[config.mk]
export PLATFORM = ihp-sg13g2
export DESIGN_NAME = qf_to_bcd
export DESIGN_NICKNAME = d
export VERILOG_FILES = /design/src/rtl/qf_to_bcd_pkg.sv /design/src/rtl/qf_to_bcd_dig.sv /design/src/rtl/qf_to_bcd.sv
export SDC_FILE = /design/constraint.sdc
export NUM_CORES = 1
export LEC_CHECK = 0
export ABC_AREA = 1
export CAP_MARGIN = 25
export CORE_MARGIN = 20
export CORE_UTILIZATION = 40
export CTS_CLUSTER_DIAMETER = 50
export CTS_CLUSTER_SIZE = 7
export DETAILED_ROUTE_END_ITERATION = 6
export DONT_BUFFER_PORTS = 1
export GPL_TIMING_DRIVEN = 1
export PLACE_DENSITY = 0.61
export SETUP_SLACK_MARGIN = 0.2
export SLEW_MARGIN = 25
export SYNTH_ARGS = -nofsm -noshare
export SYNTH_HDL_FRONTEND = slang
export SYNTH_SLANG_ARGS = --single-unit
[constraint.sdc]
create_clock -name clk -period 1 [get_ports clk]
set_input_delay 0.05 -clock clk [delete_from_list [all_inputs] [get_ports clk]]
set_output_delay 0.05 -clock clk [all_outputs]
set_load 0.1 [all_outputs]
[src/rtl/qf_to_bcd_pkg.sv]
// rtl/qf_to_bcd_pkg.sv - shared constants and FSM encoding for the Q.F to BCD converter
// Holds the default widths (matching the upstream Q.F divider), digit counts,
// the nibble-cell mode codes and the converter state encoding.
// Optional feature macro: QF_BCD_ROUND_EN (adds a guard digit and a rounding state).
package qf_to_bcd_pkg;

    // Widths of the divider quotient that feeds this block
    localparam int QF_M_A_DEF   = 8;
    localparam int QF_M_B_DEF   = 8;
    // Display digit counts
    localparam int QF_N_INT_DEF = 3;
    localparam int QF_N_FRC_DEF = 3;

`ifdef QF_BCD_ROUND_EN
    localparam int QF_ROUND = 1;
`else
    localparam int QF_ROUND = 0;
`endif

    // bcd_dig_adj operating modes
    localparam logic DIG_ADD3 = 1'b0;
    localparam logic DIG_INC  = 1'b1;

    typedef enum logic [2:0] {
        ST_IDLE = 3'd0,
        ST_INT  = 3'd1,
        ST_FRC  = 3'd2,
        ST_RND  = 3'd3,
        ST_DONE = 3'd4
    } qf_state_e;

endpackage

[src/rtl/qf_to_bcd_dig.sv]
// rtl/qf_to_bcd_dig.sv - bcd_dig_adj: combinational 4-bit BCD nibble cell
// Ports:
//   mode  in  DIG_ADD3 (din>=5 ? din+3 : din) or DIG_INC (din+cin mod 10)
//   din   in  input nibble
//   cin   in  decimal carry in (inc mode only)
//   dout  out adjusted nibble
//   cout  out decimal carry out (inc mode only, 0 in add3 mode)
module bcd_dig_adj
    import qf_to_bcd_pkg::*;
(
    input  logic       mode,
    input  logic [3:0] din,
    input  logic       cin,
    output logic [3:0] dout,
    output logic       cout
);

    always_comb begin
        dout = din;
        cout = 1'b0;
        if (mode == DIG_ADD3) begin
            if (din >= 4'd5) begin
                dout = din + 4'd3;
            end
        end else if (cin) begin
            if (din >= 4'd9) begin
                dout = 4'd0;
                cout = 1'b1;
            end else begin
                dout = din + 4'd1;
            end
        end
    end

endmodule

[src/rtl/qf_to_bcd.sv]
// rtl/qf_to_bcd.sv - sequential unsigned Q.F binary to packed BCD converter
// Integer part by shift-add-3, fraction by repeated multiply-by-10.
// Optional feature macro: QF_BCD_ROUND_EN (round to nearest on a guard digit).
// Ports:
//   clk, rst_n         clock, asynchronous active-low reset
//   st                 one-cycle start, captures Q/F (restarts if busy)
//   Q [M_A], F [M_B]   integer part and fraction (value F/2^M_B)
//   bcd_int [4*N_INT]  integer digits, MSD in top nibble
//   bcd_frc [4*N_FRC]  fraction digits, tenths in top nibble
//   ok_bcd             one-cycle done pulse
//   busy               conversion in progress
//   ovf                integer part does not fit in N_INT digits
module qf_to_bcd
    import qf_to_bcd_pkg::*;
#(
    parameter int M_A   = QF_M_A_DEF,
    parameter int M_B   = QF_M_B_DEF,
    parameter int N_INT = QF_N_INT_DEF,
    parameter int N_FRC = QF_N_FRC_DEF
) (
    input  logic                 clk,
    input  logic                 rst_n,
    input  logic                 st,
    input  logic [M_A-1:0]       Q,
    input  logic [M_B-1:0]       F,
    output logic [4*N_INT-1:0]   bcd_int,
    output logic [4*N_FRC-1:0]   bcd_frc,
    output logic                 ok_bcd,
    output logic                 busy,
    output logic                 ovf
);

    // With rounding the fraction accumulator carries one extra guard digit at the bottom
    localparam int FRC_DIG = N_FRC + QF_ROUND;
    localparam int IW      = 4 * N_INT;
    localparam int FW      = 4 * FRC_DIG;
    localparam logic [31:0] INT_LIMIT = 32'(10 ** N_INT);

    qf_state_e          state_q, state_d;
    logic [M_A-1:0]     sq_q, sq_d;
    logic [M_B-1:0]     rf_q, rf_d;
    logic [IW-1:0]      iacc_q, iacc_d;
    logic [FW-1:0]      facc_q, facc_d;
    logic [7:0]         cnt_q, cnt_d;
    logic               ovf_acc_q, ovf_acc_d;
    logic [IW-1:0]      bcd_int_q, bcd_int_d;
    logic [4*N_FRC-1:0] bcd_frc_q, bcd_frc_d;
    logic               ok_bcd_q, ok_bcd_d;
    logic               ovf_q, ovf_d;

    logic [IW-1:0]      iacc_adj;
    logic [N_INT-1:0]   unused_add3_co;
    logic [M_B+3:0]     p;

    // Shift-add-3 correction of every integer digit before each shift
    for (genvar g = 0; g < N_INT; g++) begin : g_add3
        bcd_dig_adj u_add3 (
            .mode (DIG_ADD3),
            .din  (iacc_q[4*g +: 4]),
            .cin  (1'b0),
            .dout (iacc_adj[4*g +: 4]),
            .cout (unused_add3_co[g])
        );
    end

    // rf*10 as (rf<<3)+(rf<<1); the top nibble is the next decimal digit
    assign p = ({4'b0000, rf_q} << 3) + ({4'b0000, rf_q} << 1);

`ifdef QF_BCD_ROUND_EN
    localparam int RD = N_INT + N_FRC;
    logic [4*RD-1:0] rnd_in, rnd_out;
    logic [RD:0]     rnd_c;

    assign rnd_in   = {iacc_q, facc_q[FW-1:4]};
    assign rnd_c[0] = (facc_q[3:0] >= 4'd5);

    // Decimal ripple increment across {int, frc}, seeded by the guard digit
    for (genvar g = 0; g < RD; g++) begin : g_rnd
        bcd_dig_adj u_inc (
            .mode (DIG_INC),
            .din  (rnd_in[4*g +: 4]),
            .cin  (rnd_c[g]),
            .dout (rnd_out[4*g +: 4]),
            .cout (rnd_c[g+1])
        );
    end
`endif

    always_comb begin
        state_d   = state_q;
        sq_d      = sq_q;
        rf_d      = rf_q;
        iacc_d    = iacc_q;
        facc_d    = facc_q;
        cnt_d     = cnt_q;
        ovf_acc_d = ovf_acc_q;
        bcd_int_d = bcd_int_q;
        bcd_frc_d = bcd_frc_q;
        ovf_d     = ovf_q;
        ok_bcd_d  = 1'b0;

        case (state_q)
            ST_IDLE: begin
            end
            ST_INT: begin
                // Carry out of the top digit is dropped from the digits but remembered as overflow
                iacc_d    = {iacc_adj[IW-2:0], sq_q[M_A-1]};
                sq_d      = sq_q << 1;
                ovf_acc_d = ovf_acc_q | iacc_adj[IW-1];
                if (cnt_q == 8'(M_A - 1)) begin
                    cnt_d   = '0;
                    state_d = ST_FRC;
                end else begin
                    cnt_d = cnt_q + 8'd1;
                end
            end
            ST_FRC: begin
                facc_d = {facc_q[FW-5:0], p[M_B+3:M_B]};
                rf_d   = p[M_B-1:0];
                if (cnt_q == 8'(FRC_DIG - 1)) begin
                    cnt_d = '0;
`ifdef QF_BCD_ROUND_EN
                    state_d = ST_RND;
`else
                    state_d = ST_DONE;
`endif
                end else begin
                    cnt_d = cnt_q + 8'd1;
                end
            end
`ifdef QF_BCD_ROUND_EN
            ST_RND: begin
                {iacc_d, facc_d[FW-1:4]} = rnd_out;
                ovf_acc_d = ovf_acc_q | rnd_c[RD];
                state_d   = ST_DONE;
            end
`endif
            ST_DONE: begin
                bcd_int_d = iacc_q;
                bcd_frc_d = facc_q[FW-1:FW-4*N_FRC];
                ovf_d     = ovf_acc_q;
                ok_bcd_d  = 1'b1;
                state_d   = ST_IDLE;
            end
            default: begin
                state_d = ST_IDLE;
            end
        endcase

        // A start always wins: it aborts any conversion in flight, but the
        // DONE output load above still happens if it coincides with DONE
        if (st) begin
            sq_d      = Q;
            rf_d      = F;
            iacc_d    = '0;
            facc_d    = '0;
            cnt_d     = '0;
            ovf_acc_d = (32'(Q) >= INT_LIMIT);
            state_d   = ST_INT;
        end
    end

    always_ff @(posedge clk or negedge rst_n) begin
        if (!rst_n) begin
            state_q   <= ST_IDLE;
            sq_q      <= '0;
            rf_q      <= '0;
            iacc_q    <= '0;
            facc_q    <= '0;
            cnt_q     <= '0;
            ovf_acc_q <= 1'b0;
            bcd_int_q <= '0;
            bcd_frc_q <= '0;
            ok_bcd_q  <= 1'b0;
            ovf_q     <= 1'b0;
        end else begin
            state_q   <= state_d;
            sq_q      <= sq_d;
            rf_q      <= rf_d;
            iacc_q    <= iacc_d;
            facc_q    <= facc_d;
            cnt_q     <= cnt_d;
            ovf_acc_q <= ovf_acc_d;
            bcd_int_q <= bcd_int_d;
            bcd_frc_q <= bcd_frc_d;
            ok_bcd_q  <= ok_bcd_d;
            ovf_q     <= ovf_d;
        end
    end

    assign bcd_int = bcd_int_q;
    assign bcd_frc = bcd_frc_q;
    assign ok_bcd  = ok_bcd_q;
    assign ovf     = ovf_q;
    assign busy    = (state_q != ST_IDLE);

endmodule

[Word-level counts from Yosys, hierarchy flattened]
Cells that the tools add are included.
Word-level totals
  bits in registers: 78
  input bits: 19
  output and inout bits: 27
Cells by class
  reduce and logical (&&, ||, !) cells: 6
  add/sub/neg operators: 5
  eq/ne operators: 8
  bitwise operators: 1
  magnitude comparators: 3
  mux-type cells: 22
Operators by type and width (number)
  $mux 8: 7
  $mux 12: 4
  $pmux 8 s2: 1
  $add 11x9->12: 1
  $add 4x2->4 const B: 3
  $ge 4x3->1 const B: 3
  $mux 4: 3
  $mux 3: 3
  $pmux 3 s3: 1
  $add 8x1->8 const B: 1
  $eq 8x2->1 const B: 1
  $eq 8x3->1 const B: 1
  $ne 3x3->1 const B: 2
  $reduce_bool 3->1: 2
  $reduce_bool 2->1: 2
  $eq 3x1->1 const B: 1
  $eq 3x2->1 const B: 1
  $eq 3x3->1 const B: 1
  $logic_not 3->1: 1
  $mux 1: 3
  $reduce_and 3->1: 1
  $ne 2x2->1 const B: 1
  $or 1x1->1: 1

[Depth between registers and ports, before layout]
Gate-level depths: netlist of run 1.
  word-level depth: 5
  gate-level depth with buffers: 14
  mapped depth without buffers: 14

[Hierarchy]
A second synthesis of run 1 with hierarchy kept.
Unflattened totals
  cells, all modules: 478
  area, all modules: 7172.0 µm²
By module, submodules not included
  qf_to_bcd: cells each 358, instances 1, sequential area each 3821.1 µm², area an instance 6175.9 µm²
  bcd_dig_adj: cells each 40, instances 3, sequential area each 0.0 µm², area an instance 332.0 µm²

[Least setup slack after synthesis of run 1]
Ideal clock, no wire load.
  kind: reg2reg
  start: register rf_q[2]
  end: register facc_q[2]
  stages on the path, launching flop included: 15
  required time: 881 ps
  clock period less this slack: 1097 ps
  data arrival time: 979 ps
  slack: -97 ps
  path through: dfrbpq_1 > nand2_2 > o21ai_1 > nand2_2 > nand2_2 > nand2_2 > nand2_2 > nand2_2 > nand2_2 > nand2_2 > nand2_2 > nand2_1 > nand2_1 > nand3_1 > nand2_1
On the way
  longest elaborated chain between the ends: 3
Ends and longest elaborated chain
  start: declaration: line qf_to_bcd.sv:41  | logic [M_B-1:0] rf_q, rf_d;
  start signal: assignment: line qf_to_bcd.sv:179  | rf_q <= rf_d;
  $add 11x9->12: line qf_to_bcd.sv:67  | assign p = ({4'b0000, rf_q} << 3) + ({4'b0000, rf_q} << 1);
  $mux 12: line qf_to_bcd.sv:102  | case (state_q)
  $mux 12: line qf_to_bcd.sv:152  | if (st) begin
  end signal: assignment: line qf_to_bcd.sv:169  | facc_q <= '0;
  end signal: assignment: line qf_to_bcd.sv:181  | facc_q <= facc_d;
  end: declaration: line qf_to_bcd.sv:43  | logic [FW-1:0] facc_q, facc_d;
Every way passes these cells. The select of a mux whose other input is x is not followed.
A chain may end at the register's enable or synchronous reset.

[Final worst setup path of run 1]
  start: register rf_q[2]
  end: register rf_q[5]
On the way
  longest elaborated chain between the ends: 3
Ends and longest elaborated chain (line)
  $add 11x9->12: qf_to_bcd.sv:67
  $mux 8: qf_to_bcd.sv:102
  $mux 8: qf_to_bcd.sv:152
Every way passes these cells. The select of a mux whose other input is x is not followed.

==> summary.md, run 1 <==
| Metric | Value |
|---|---|
| Outcome | complete, but fails checks |
| Failing checks | hold timing, fanout limit, setup timing |
| Die width | 166.6 um |
| Die Span Y | 166.6 um |
| Worst Path Required | 1.22 ns |
| CTS Root Cell | buf_4 |
| Worst setup SP type | register |
| Num rows | 32 |
| Slew @ Worst Pin | 0.2129 ns |
| Worst-path cell chain | buf_1 -> xor2_1 -> nand2_2 -> buf_1 -> buf_1 -> buf_1 -> buf_1 -> buf_1 -> buf_1 -> buf_1 -> nand2_1 -> o21ai_1 |
| Wire per inst | 21.83 um |
| Crit path DAT | 1.39 ns |
| Share of cells above drive strength 1 | 30.92% |
| Post-Synthesis Cells | 390 |
| Global-route wire length before repair | 19.89 mm |
| Leak pwr | 0.4504 uW |
| Nets | 573 |
| Power Dens Cells | 1031 mW/mm2 |
| Netlist cell types | 26 |
| Critical path buffers and inverters | 8 |
| Worst setup margin | -0.1681 ns |
| Area grow syn2layout | 45.25% |
| Starting density of the core | 42.02% |
| Die ar. | 0.02777 mm2 |
| Mapped cell area | 0.006416 mm2 |
| Worst R2R End | rf_q[5] |
| I/O pin cnt | 46 |
| Initial antenna violation count | 0 |
| Fmax | 0.8561 GHz |
| Synth warn | 1 |
| Min-delay worst type | input pin to asynchronous set/reset pin |
| Register bit total from synthesis | 78 |
| Post-route DRC | 0 |
| Pin count of the biggest net entering global routing | 79 |
| Crit path max fanout | 3 |
| Final setup fails | 36 |
| Most frequent cells in the layout | 84 x buf_1, 68 x dfrbpq_1, 66 x o21ai_1 |
| Depth of the worst register-to-register path | 12 |
| Multi-input gate area | 0.002424 mm2 |
| Worst Setup Path Type | register to register |
| GP Congestion | 0.5169 |
| Seq/Total Area, Yosys | 59.56% |
| Num CTS Buffers | 17 |
| Fin cells | 566 |
| Htree depth | 4 |
| Seq. cell area | 0.003839 mm2 |
| Clock latency on the worst-skew pair | 0.34 ns |
| Reg2reg start | rf_q[2] |
| N_diodes | 0 |
| Syn Area/Cell | 16.45 um2 |
| Max stage delay on crit path | 0.19 ns |
| Hold-fix buffers at CTS | 25 |
| DRT iter0 DRCs | 230 |
| RSZ-0062 raised after global routing | yes |
| Vias in the first global route | 3,225 |
| Core ar. | 0.01527 mm2 |
| Hold Violations, Final | 78 |
| Placed Cells | 455 |
| TritonCTS clock tree | done |
| Clock slew seen by the registers of the worst setup and hold paths | 0.04 ns |
| Total grt overflow | 0 |
| Synth Net Count | 409 |
| Final WL | 12.36 mm |
| Crit path time final | 1.168 ns |
| Worst Skew | 0.006722 ns |
| Drt first pass iters | 4 |
| Clock Sinks | 78 |
| GRT Total Usage | 6.200% |
| Via count | 3,112 |
| Endpoint class of the critical path | register |
| Max Root-Sink Buffers | 2 |
| PortBufs | 0 |
| MaxCap Viol Count | 0 |
| Min Hold Slack | -0.1765 ns |
| Tap Cells | 0 |
| Final Max Tran Viols | 0 |
| Vias per inst | 5.498 |
| Final period utilization | 116.8% |
| Design Power | 9608 uW |
| Slowest-stage cell, CP | dfrbpq_2 |
| Crit-path leading delay family | buffers and inverters |
| Reg-to-reg slack, setup | -0.17 ns |
| Most common cell after layout, fill and taps aside | buf_1 |
| Headroom to the max-slew limit | 91.51% |
| Routed Antenna Nets | 0 |
| Detailed placement HPWL | 7.818 mm |
| Maximum VDD drop | 28.50 mV |
| Max-fanout violation count | 1 |
| Most Frequent Cell on Critical Path | buf_1 |
| Fill count | 777 |
## cell type report
class,instances,share of cell area (%)
inverters,53,3.660
flip-flops and latches,78,41.20
repair buffers,157,23.87
clock inverters,2,0.1168
clock buffers,29,5.140
multi-input cells,247,26.01
## per-stage QoR
step           setup TNS [ns]  worst slack, ns  utilization [%]  instance area (um2)  hold WS [ns]
6_report               -1.669          -0.1681            61.03                 9319       -0.1765
5_1_grt                -4.992          -0.2957            61.03                 9319       -0.1567
4_1_cts               -0.5601          -0.1245            57.97                 8852       -0.1434
3_5_place_dp          -0.4374          -0.1197            46.66                 7125        0.1308
3_3_place_gp          -0.1208         -0.05887            46.66                 7125        0.1247
2_1_floorplan         -0.1720         -0.06077                -                 6574        0.1470
## cells in the mapped netlist
library cell / number / area, um2
nor2b_1: 1 / 9.072
nand2_2: 10 / 108.9
buf_1: 9 / 65.32
nand4_1: 1 / 10.89
a221oi_1: 1 / 14.52
inv_4: 1 / 10.89
buf_2: 2 / 18.14
mux2_1: 3 / 54.43
dfrbpq_1: 78 / 3821
nand2_1: 82 / 595.1
xnor2_1: 2 / 29.03
nor3_1: 2 / 18.14
a22oi_1: 13 / 141.0
a21oi_1: 9 / 81.65
nor2_1: 20 / 145.2
xor2_1: 4 / 58.06
buf_4: 1 / 14.52
o21ai_1: 66 / 598.8
inv_1: 50 / 272.2
nand3_1: 20 / 181.4
a21o_1: 3 / 38.10
nor4_1: 1 / 10.89
nor3_2: 2 / 32.66
inv_2: 2 / 14.52
nor2_2: 4 / 43.55
nand2b_1: 3 / 27.22
## repair_timing
action                                  4_1_cts  5_1_grt
gates resized for setup                      96       48
hold endpoints to repair                    117       78
setup buffers                                35       18
endpoints found under the setup margin      104       98
pin swaps                                    25       21
## where the power goes
group	switching [uW]	internal [uW]	total, uW
Sequential	205	4770	4970
Clock	847	1350	2190
Combinational	1330	1110	2440
## cell families after synthesis
group	count (synthesis)	synth area share (%)
multiplexers	3	0.8485
buffers and inverters	65	6.166
AND/OR/NAND/NOR	146	18.44
AO/OA/AOI/OAI	92	13.62
flip-flops	78	59.56
XOR/XNOR	6	1.358
## worst max-delay path by stage
stage	startpoint	to	cells past startpoint	slack (ns)
finish	rf_q[2]	rf_q[5]	12	-0.17
global route	rf_q[2]	facc_q[3]	12	-0.30
CTS	rf_q[2]	facc_q[3]	12	-0.12
detailed placement	rf_q[2]	facc_q[3]	12	-0.12
global placement	rf_q[2]	facc_q[2]	13	-0.06
floorplan	rf_q[2]	facc_q[2]	13	-0.06
## state kept, by name, summed over array words and instances, names as in the netlist
name       cells
cnt_q          8
ovf_acc_q      1
ovf            1
bcd_int       12
rf_q           8
state_q        3
bcd_frc       12
facc_q        12
iacc_q        12
sq_q           8
ok_bcd         1
## routing by layer
metal	GRT usage (%)	wire (um)	up-vias
Metal1	-	-	1684
Metal3	9.592	5188	61
Metal5	0	0	-
Metal2	15.94	6892	1367
Metal4	0	276	0
Power figures use the tool's default switching activity.
==> run 2, diff against run 1 <==
--- a/config.mk
+++ b/config.mk
@@ -5,7 +5,6 @@
 export SDC_FILE = /design/constraint.sdc
 export NUM_CORES = 1
 export LEC_CHECK = 0
-export ABC_AREA = 1
 export CAP_MARGIN = 25
 export CORE_MARGIN = 20
 export CORE_UTILIZATION = 40
@@ -14,7 +13,7 @@
 export DETAILED_ROUTE_END_ITERATION = 6
 export DONT_BUFFER_PORTS = 1
 export GPL_TIMING_DRIVEN = 1
-export PLACE_DENSITY = 0.61
+export PLACE_DENSITY = 0.6
 export SETUP_SLACK_MARGIN = 0.2
 export SLEW_MARGIN = 25
 export SYNTH_ARGS = -nofsm -noshare
==> run 2 against run 1 <==
  * The run ends with hold timing, fanout limit unresolved
  * Final cell count decreased by 9.9%
  * Register-to-register slack improved by 0.19 ns
  * Utilization decreased by 6.2 points
  * Clock power about the same
  * Critical path type unchanged
  * Largest cell class unchanged
  * Largest power group unchanged
  * Highest routed layer is now Metal5
==> summary.md, run 2 <==
| Metric | Value |
|---|---|
| Leak pwr | 0.5590 uW |
| Worst Skew | 0.006037 ns |
| Via count | 3,019 |
| Clock slew seen by the registers of the worst setup and hold paths | 0.04 ns |
| Area grow syn2layout | 32.50% |
| I/O pin cnt | 46 |
| Die ar. | 0.02981 mm2 |
| Reg2reg start | rf_q[1] |
| Vias per inst | 5.920 |
| Outcome | complete, but fails checks |
| Core ar. | 0.01703 mm2 |
| RSZ-0062 raised after global routing | yes |
| Clock latency on the worst-skew pair | 0.33 ns |
| Fill count | 904 |
| CP Launch Point | rf_q[1] |
| Register bit total from synthesis | 78 |
| Max stage delay on crit path | 0.20 ns |
| GR Util Metal4 | 0% |
| Num rows | 34 |
| DRT iter0 DRCs | 110 |
| Most Frequent Cell on Critical Path | o21ai_1 |
| Initial antenna violation count | 0 |
| GR Layer Usage Metal2 | 14.44% |
| Nets | 518 |
| Max Root-Sink Buffers | 2 |
| Routed Antenna Nets | 0 |
| Starting density of the core | 41.35% |
| Pin count of the biggest net entering global routing | 79 |
| Worst Setup Path Type | register to register |
| Placed Area | 0.007414 mm2 |
| Htree depth | 4 |
| Slowest-stage cell, CP | dfrbpq_2 |
| Post-Synthesis Cells | 391 |
| Headroom to the max-slew limit | 90.36% |
| Slew @ Worst Pin | 0.2418 ns |
| Total grt overflow | 0 |
| Post-synth top cells | 78 x dfrbpq_1, 48 x nand2_1, 47 x nor2_1 |
| Final setup fails | 0 |
| HP Start | st |
| Die width | 172.7 um |
| CTS Root Cell | buf_4 |
| Drt first pass iters | 4 |
| Clock Sinks | 78 |
| Clock power share | 31.3% |
| Vias in the first global route | 3,093 |
| Comb power frac | 6.4% |
| Worst-path cell chain | buf_2 -> buf_8 -> buf_1 -> a21oi_1 -> o21ai_1 -> o21ai_1 -> xnor2_1 -> o21ai_1 |
| GP Congestion | 0.4837 |
| Final Max Tran Viols | 0 |
| Crit path DAT | 1.18 ns |
| Sequential share of power | 62.3% |
| Hold-fix buffers at CTS | 13 |
| Top FF cell, synth | dfrbpq_1 |
| Synth top area share | 54.28% |
| Max-fanout violation count | 1 |
| Final period utilization | 98.01% |
| MaxCap Viol Count | 0 |
| Min-delay worst type | input pin to register |
| Worst setup SP type | register |
| Detailed placement HPWL | 7.711 mm |
| Failing checks | hold timing, fanout limit |
| Synth warn | 1 |
| Worst Path Required | 1.20 ns |
| Synth Net Count | 410 |
| Fin area | 0.009328 mm2 |
| Power Dens Cells | 751.8 mW/mm2 |
| Most common cell after layout, fill and taps aside | dfrbpq_1 |
| Share of cells above drive strength 1 | 30.98% |
| Min Hold Slack | -0.2253 ns |
| Global-route wire length before repair | 19.71 mm |
| Switching Power | 1116 uW |
| Most frequent cell after synthesis | dfrbpq_1 |
| Wire per inst | 24.09 um |
| Place WS | 0.04826 ns |
| Syn Area/Cell | 18.00 um2 |
| Most frequent cells in the layout | 62 x dfrbpq_1, 48 x buf_1, 46 x buf_8 |
| Hold Violations, Final | 117 |
| Mapped cell area | 0.007040 mm2 |
| Leading area contributor after synthesis | dfrbpq_1 |
| Endpoint class of the critical path | register |
| TritonCTS clock tree | done |
| GRT Total Usage | 5.786% |
| Worst setup margin | 0.01987 ns |
| Tap Cells | 0 |
| Seq/Total Area, Yosys | 54.28% |
| N_diodes | 0 |
| Top Usage Layer GRT | Metal2 |
| Area contributors post-synth | dfrbpq_1 54%, mux2_1 10%, o21ai_1 5.7% |
| Maximum VDD drop | 19.28 mV |
| Netlist cell types | 29 |
| Die Span Y | 172.7 um |
| Grt Metal3 use | 9.265% |
| Crit path time final | 0.9801 ns |
| Fmax | 1.020 GHz |
| Reg-to-reg slack, setup | 0.02 ns |
| Design Power | 7013 uW |
| Crit path max fanout | 6 |
| Num CTS Buffers | 17 |
| PortBufs | 0 |
| Post-route DRC | 0 |
| Sw Share | 15.91% |
| Final WL | 12.29 mm |
| Int Power | 5897 uW |
-- run 2: cell count changes in the layout (fill, tap and decap cells not counted), sizes merged, moves of 18 or more --
cell	previous run	this run
a21oi	9	27
buf	161	130
inv	55	13
mux2	3	39
nand2	92	48
nor2	24	47
o21ai	66	44
-- run 2: cells by family after synthesis --
logic type | Yosys count | share of synthesized area [%]
and+or+nand+nor | 137 | 15.54
AOI/OAI and AO/OA | 81 | 10.92
DFF | 78 | 54.28
muxes | 39 | 10.05
xor gates and xnor gates | 19 | 3.918
buffers and inverters | 37 | 5.284
-- run 2: per-layer routing --
layer   part of all wire [%]  routed length [um]
Metal5                  0.20                  25
Metal4                   1.2                 147
Metal3                    44                5356
Metal2                    55                6757
-- run 2: layout make-up --
type | instances | area [um2] | area share [%]
clock buffer | 28 | 471.7 | 5.057
clock inverter | 2 | 10.89 | 0.1167
inverter | 11 | 59.88 | 0.6419
multi-input combinational | 276 | 3077 | 32.99
sequential | 78 | 3850 | 41.28
timing repair buffer | 115 | 1858 | 19.92
-- run 2: path summary, 6_finish.rpt --
check,end,cells after the start
setup / recovery,rf_q[6],8
hold / removal,facc_q[8],1
setup reg to reg,rf_q[6],8
hold reg to reg,bcd_int[6],2
max in group asynchronous,iacc_q[2],0
min in group asynchronous,rf_q[3],0
-- run 2: power by group through the flow --
stage | sequential (uW) | clock (uW) | combinational (uW)
2_1_floorplan | 4390 | 0 | 314
3_3_place_gp | 4400 | 0 | 322
3_5_place_dp | 4400 | 0 | 326
4_1_cts | 4360 | 2240 | 425
5_1_grt | 4370 | 2380 | 493
6_report | 4370 | 2200 | 446
-- run 2: through the flow --
step	instances	hold slack [ns]	utilization, %	TNS (ns)
6_report	510	-0.2253	54.78	0
3_5_place_dp	427	0.1338	43.54	0
5_1_grt	510	-0.2354	54.78	-0.2213
2_1_floorplan	391	0.1470	-	0
3_3_place_gp	427	0.1296	43.54	0
4_1_cts	490	-0.2166	51.56	0
-- run 2: timing repair --
item / 4_1_cts / 5_1_grt
pin swaps: 33 / 50
setup endpoints to repair: 96 / 82
resized for setup: 84 / 59
hold endpoints to repair: 127 / 117
setup buffers: 20 / 20
-- run 2: worst max-delay path: cells and delay by family, from the launching register on --
family / cells / cell delay (ns)
AO/OA/AOI/OAI: 4 / 0.32
XOR/XNOR: 1 / 0.10
buffers and inverters: 3 / 0.23
flip-flops: 1 / 0.20
==> run 3, diff against run 2 <==
--- a/config.mk
+++ b/config.mk
@@ -14,7 +14,7 @@
 export DONT_BUFFER_PORTS = 1
 export GPL_TIMING_DRIVEN = 1
 export PLACE_DENSITY = 0.6
-export SETUP_SLACK_MARGIN = 0.2
+export SETUP_SLACK_MARGIN = 0.15
 export SLEW_MARGIN = 25
 export SYNTH_ARGS = -nofsm -noshare
 export SYNTH_HDL_FRONTEND = slang
==> run 3 against run 2 <==
  * The run ends with hold timing, fanout limit, setup timing unresolved
  * Final area decreased by 2.8%
  * Combinational power increased by 5.6%
  * Critical path depth decreased by 2
  * Sequential power about the same
  * Power increased by 0.73%
  * Count of clock-buffer cells in the layout increased by 2
  * Via count increased by 0.60%
  * Non-clock buffer count decreased by 3
  * Fmax decreased by 2.7%
  * Largest cell class unchanged
  * Largest power group unchanged
==> summary.md, run 3 (synthesized netlist as in run 2, its figures left out) <==
| Metric | Value |
|---|---|
| Outcome | complete, but fails checks |
| Failing checks | hold timing, fanout limit, setup timing |
| Min Hold Slack | -0.1781 ns |
| Min-delay worst type | input pin to asynchronous set/reset pin |
| Headroom to the max-slew limit | 91.22% |
| GP Congestion | 0.4852 |
| Fill count | 950 |
| Nets | 515 |
| RSZ-0062 raised after global routing | yes |
| Initial antenna violation count | 0 |
| Endpoint class of the critical path | register |
| Vias per inst | 5.967 |
| Htree depth | 4 |
| Num CTS Buffers | 17 |
| Worst Path Required | 1.22 ns |
| CTS Root Cell | buf_4 |
| Final setup fails | 1 |
| Total grt overflow | 0 |
| DRT iter0 DRCs | 123 |
| Crit path max fanout | 3 |
| Worst setup margin | -0.007606 ns |
| Max stage delay on crit path | 0.20 ns |
| Die width | 172.7 um |
| Tap Cells | 0 |
| Crit path time final | 1.008 ns |
| Leak pwr | 0.5594 uW |
| Metal4 wire len | 323 um |
| Crit path DAT | 1.23 ns |
| Final WL | 12.66 mm |
| TritonCTS clock tree | done |
| Via count | 3,037 |
| Drt first pass iters | 4 |
| Die Span Y | 172.7 um |
| Global-route wire length before repair | 19.40 mm |
| Most frequent cells in the layout | 65 x dfrbpq_1, 48 x buf_1, 44 x o21ai_1 |
| Share of cells above drive strength 1 | 29.86% |
| Worst-path cell chain | o21ai_1 -> buf_1 -> a21oi_2 -> a221oi_1 -> xnor2_1 -> a21oi_1 |
| Clock Sinks | 78 |
| Slew @ Worst Pin | 0.2201 ns |
| Multi-input gate area | 0.003119 mm2 |
| Power Dens Cells | 778.8 mW/mm2 |
| Worst Setup Path Type | register to register |
| Final Max Tran Viols | 0 |
| Depth of the worst register-to-register path | 6 |
| GRT Total Usage | 5.759% |
| PortBufs | 0 |
| Worst Skew | 0.004262 ns |
| Max-fanout violation count | 2 |
| Clock slew seen by the registers of the worst setup and hold paths | 0.04 ns |
| Design Power | 7064 uW |
| Die ar. | 0.02981 mm2 |
| Pin count of the biggest net entering global routing | 79 |
| Maximum VDD drop | 7.035 mV |
| Fmax | 0.9925 GHz |
| Wire per inst | 24.87 um |
| Reg-to-reg slack, setup | -0.008 ns |
| N_diodes | 0 |
| Post-route DRC | 0 |
| Metal2 Routed Length | 6.853 mm |
| Vias in the first global route | 3,189 |
| Seq. cell area | 0.003845 mm2 |
| Area grow syn2layout | 28.84% |
| Detailed placement HPWL | 7.969 mm |
| MaxCap Viol Count | 0 |
| I/O pin cnt | 46 |
| Starting density of the core | 41.35% |
| Final period utilization | 100.8% |
| Routed Antenna Nets | 0 |
| Core ar. | 0.01703 mm2 |
| Most common cell after layout, fill and taps aside | dfrbpq_1 |
| Hold Violations, Final | 78 |
| Reg2reg start | rf_q[5] |
| Clock latency on the worst-skew pair | 0.34 ns |
| Worst R2R End | facc_q[0] |
| Max Root-Sink Buffers | 2 |
| Num rows | 34 |
| Slowest-stage cell, CP | dfrbpq_2 |
| Metal3 wire len | 5.484 mm |
| Worst setup SP type | register |
[run 3: worst max path at each step]
stage | startpoint | end | slack (ns) | cells past startpoint
floorplan | rf_q[1] | facc_q[0] | 0.03 | 6
global placement | state_q[2] | iacc_q[9] | 0.02 | 7
detailed placement | state_q[2] | iacc_q[9] | 0.03 | 7
CTS | state_q[1] | busy | 0.04 | 3
global route | rf_q[5] | facc_q[0] | -0.04 | 6
finish | rf_q[5] | facc_q[0] | -0.008 | 6
[run 3: worst max-delay path: cells and delay by family, from the launching register on]
family / cells / cell delay (ns)
AOI/OAI and AO/OA: 4 / 0.44
DFF: 1 / 0.20
buffers and inverters: 1 / 0.13
xor gates and xnor gates: 1 / 0.12
[run 3: repair_timing]
item,in CTS,in global routing
hold buffers,15,4
resized for setup,50,71
endpoints found under the setup margin,74,65
pin swaps,25,49
setup buffers,18,12
hold endpoints to repair,127,117
[run 3: final cells by class]
type	instances	share of cell area [%]
clock buffers	30	5.361
clock inverters	2	0.1200
inverters	11	0.6601
multi-input cells	276	34.39
flip-flops and latches	78	42.39
repair buffers	112	17.08
[run 3: where the power goes]
part	switching, uW	internal [uW]
clock network	867	1360
registers	59.4	4310
logic	220	251
[run 3: per-layer routing]
layer | vias to the layer above | part of all wire (%) | GRT usage (%)
Metal5 | - | 0 | 0
Metal4 | 0 | 2.6 | 0.1236
Metal3 | 70 | 43 | 9.337
Metal2 | 1353 | 54 | 14.10
Metal1 | 1614 | - | -
[run 3: through the flow]
step                       TNS [ns]  instance area, um2  setup slack (ns)  cells  util (%)
after floorplan                   0                7152           0.03353    391         -
after global placement            0                7345           0.02337    428     43.14
after detailed placement          0                7345           0.02839    428     43.14
after CTS                         0                8482           0.03773    493     49.82
after global routing        -0.1093                9070          -0.03824    509     53.27
final                     -0.007606                9070         -0.007606    509     53.27
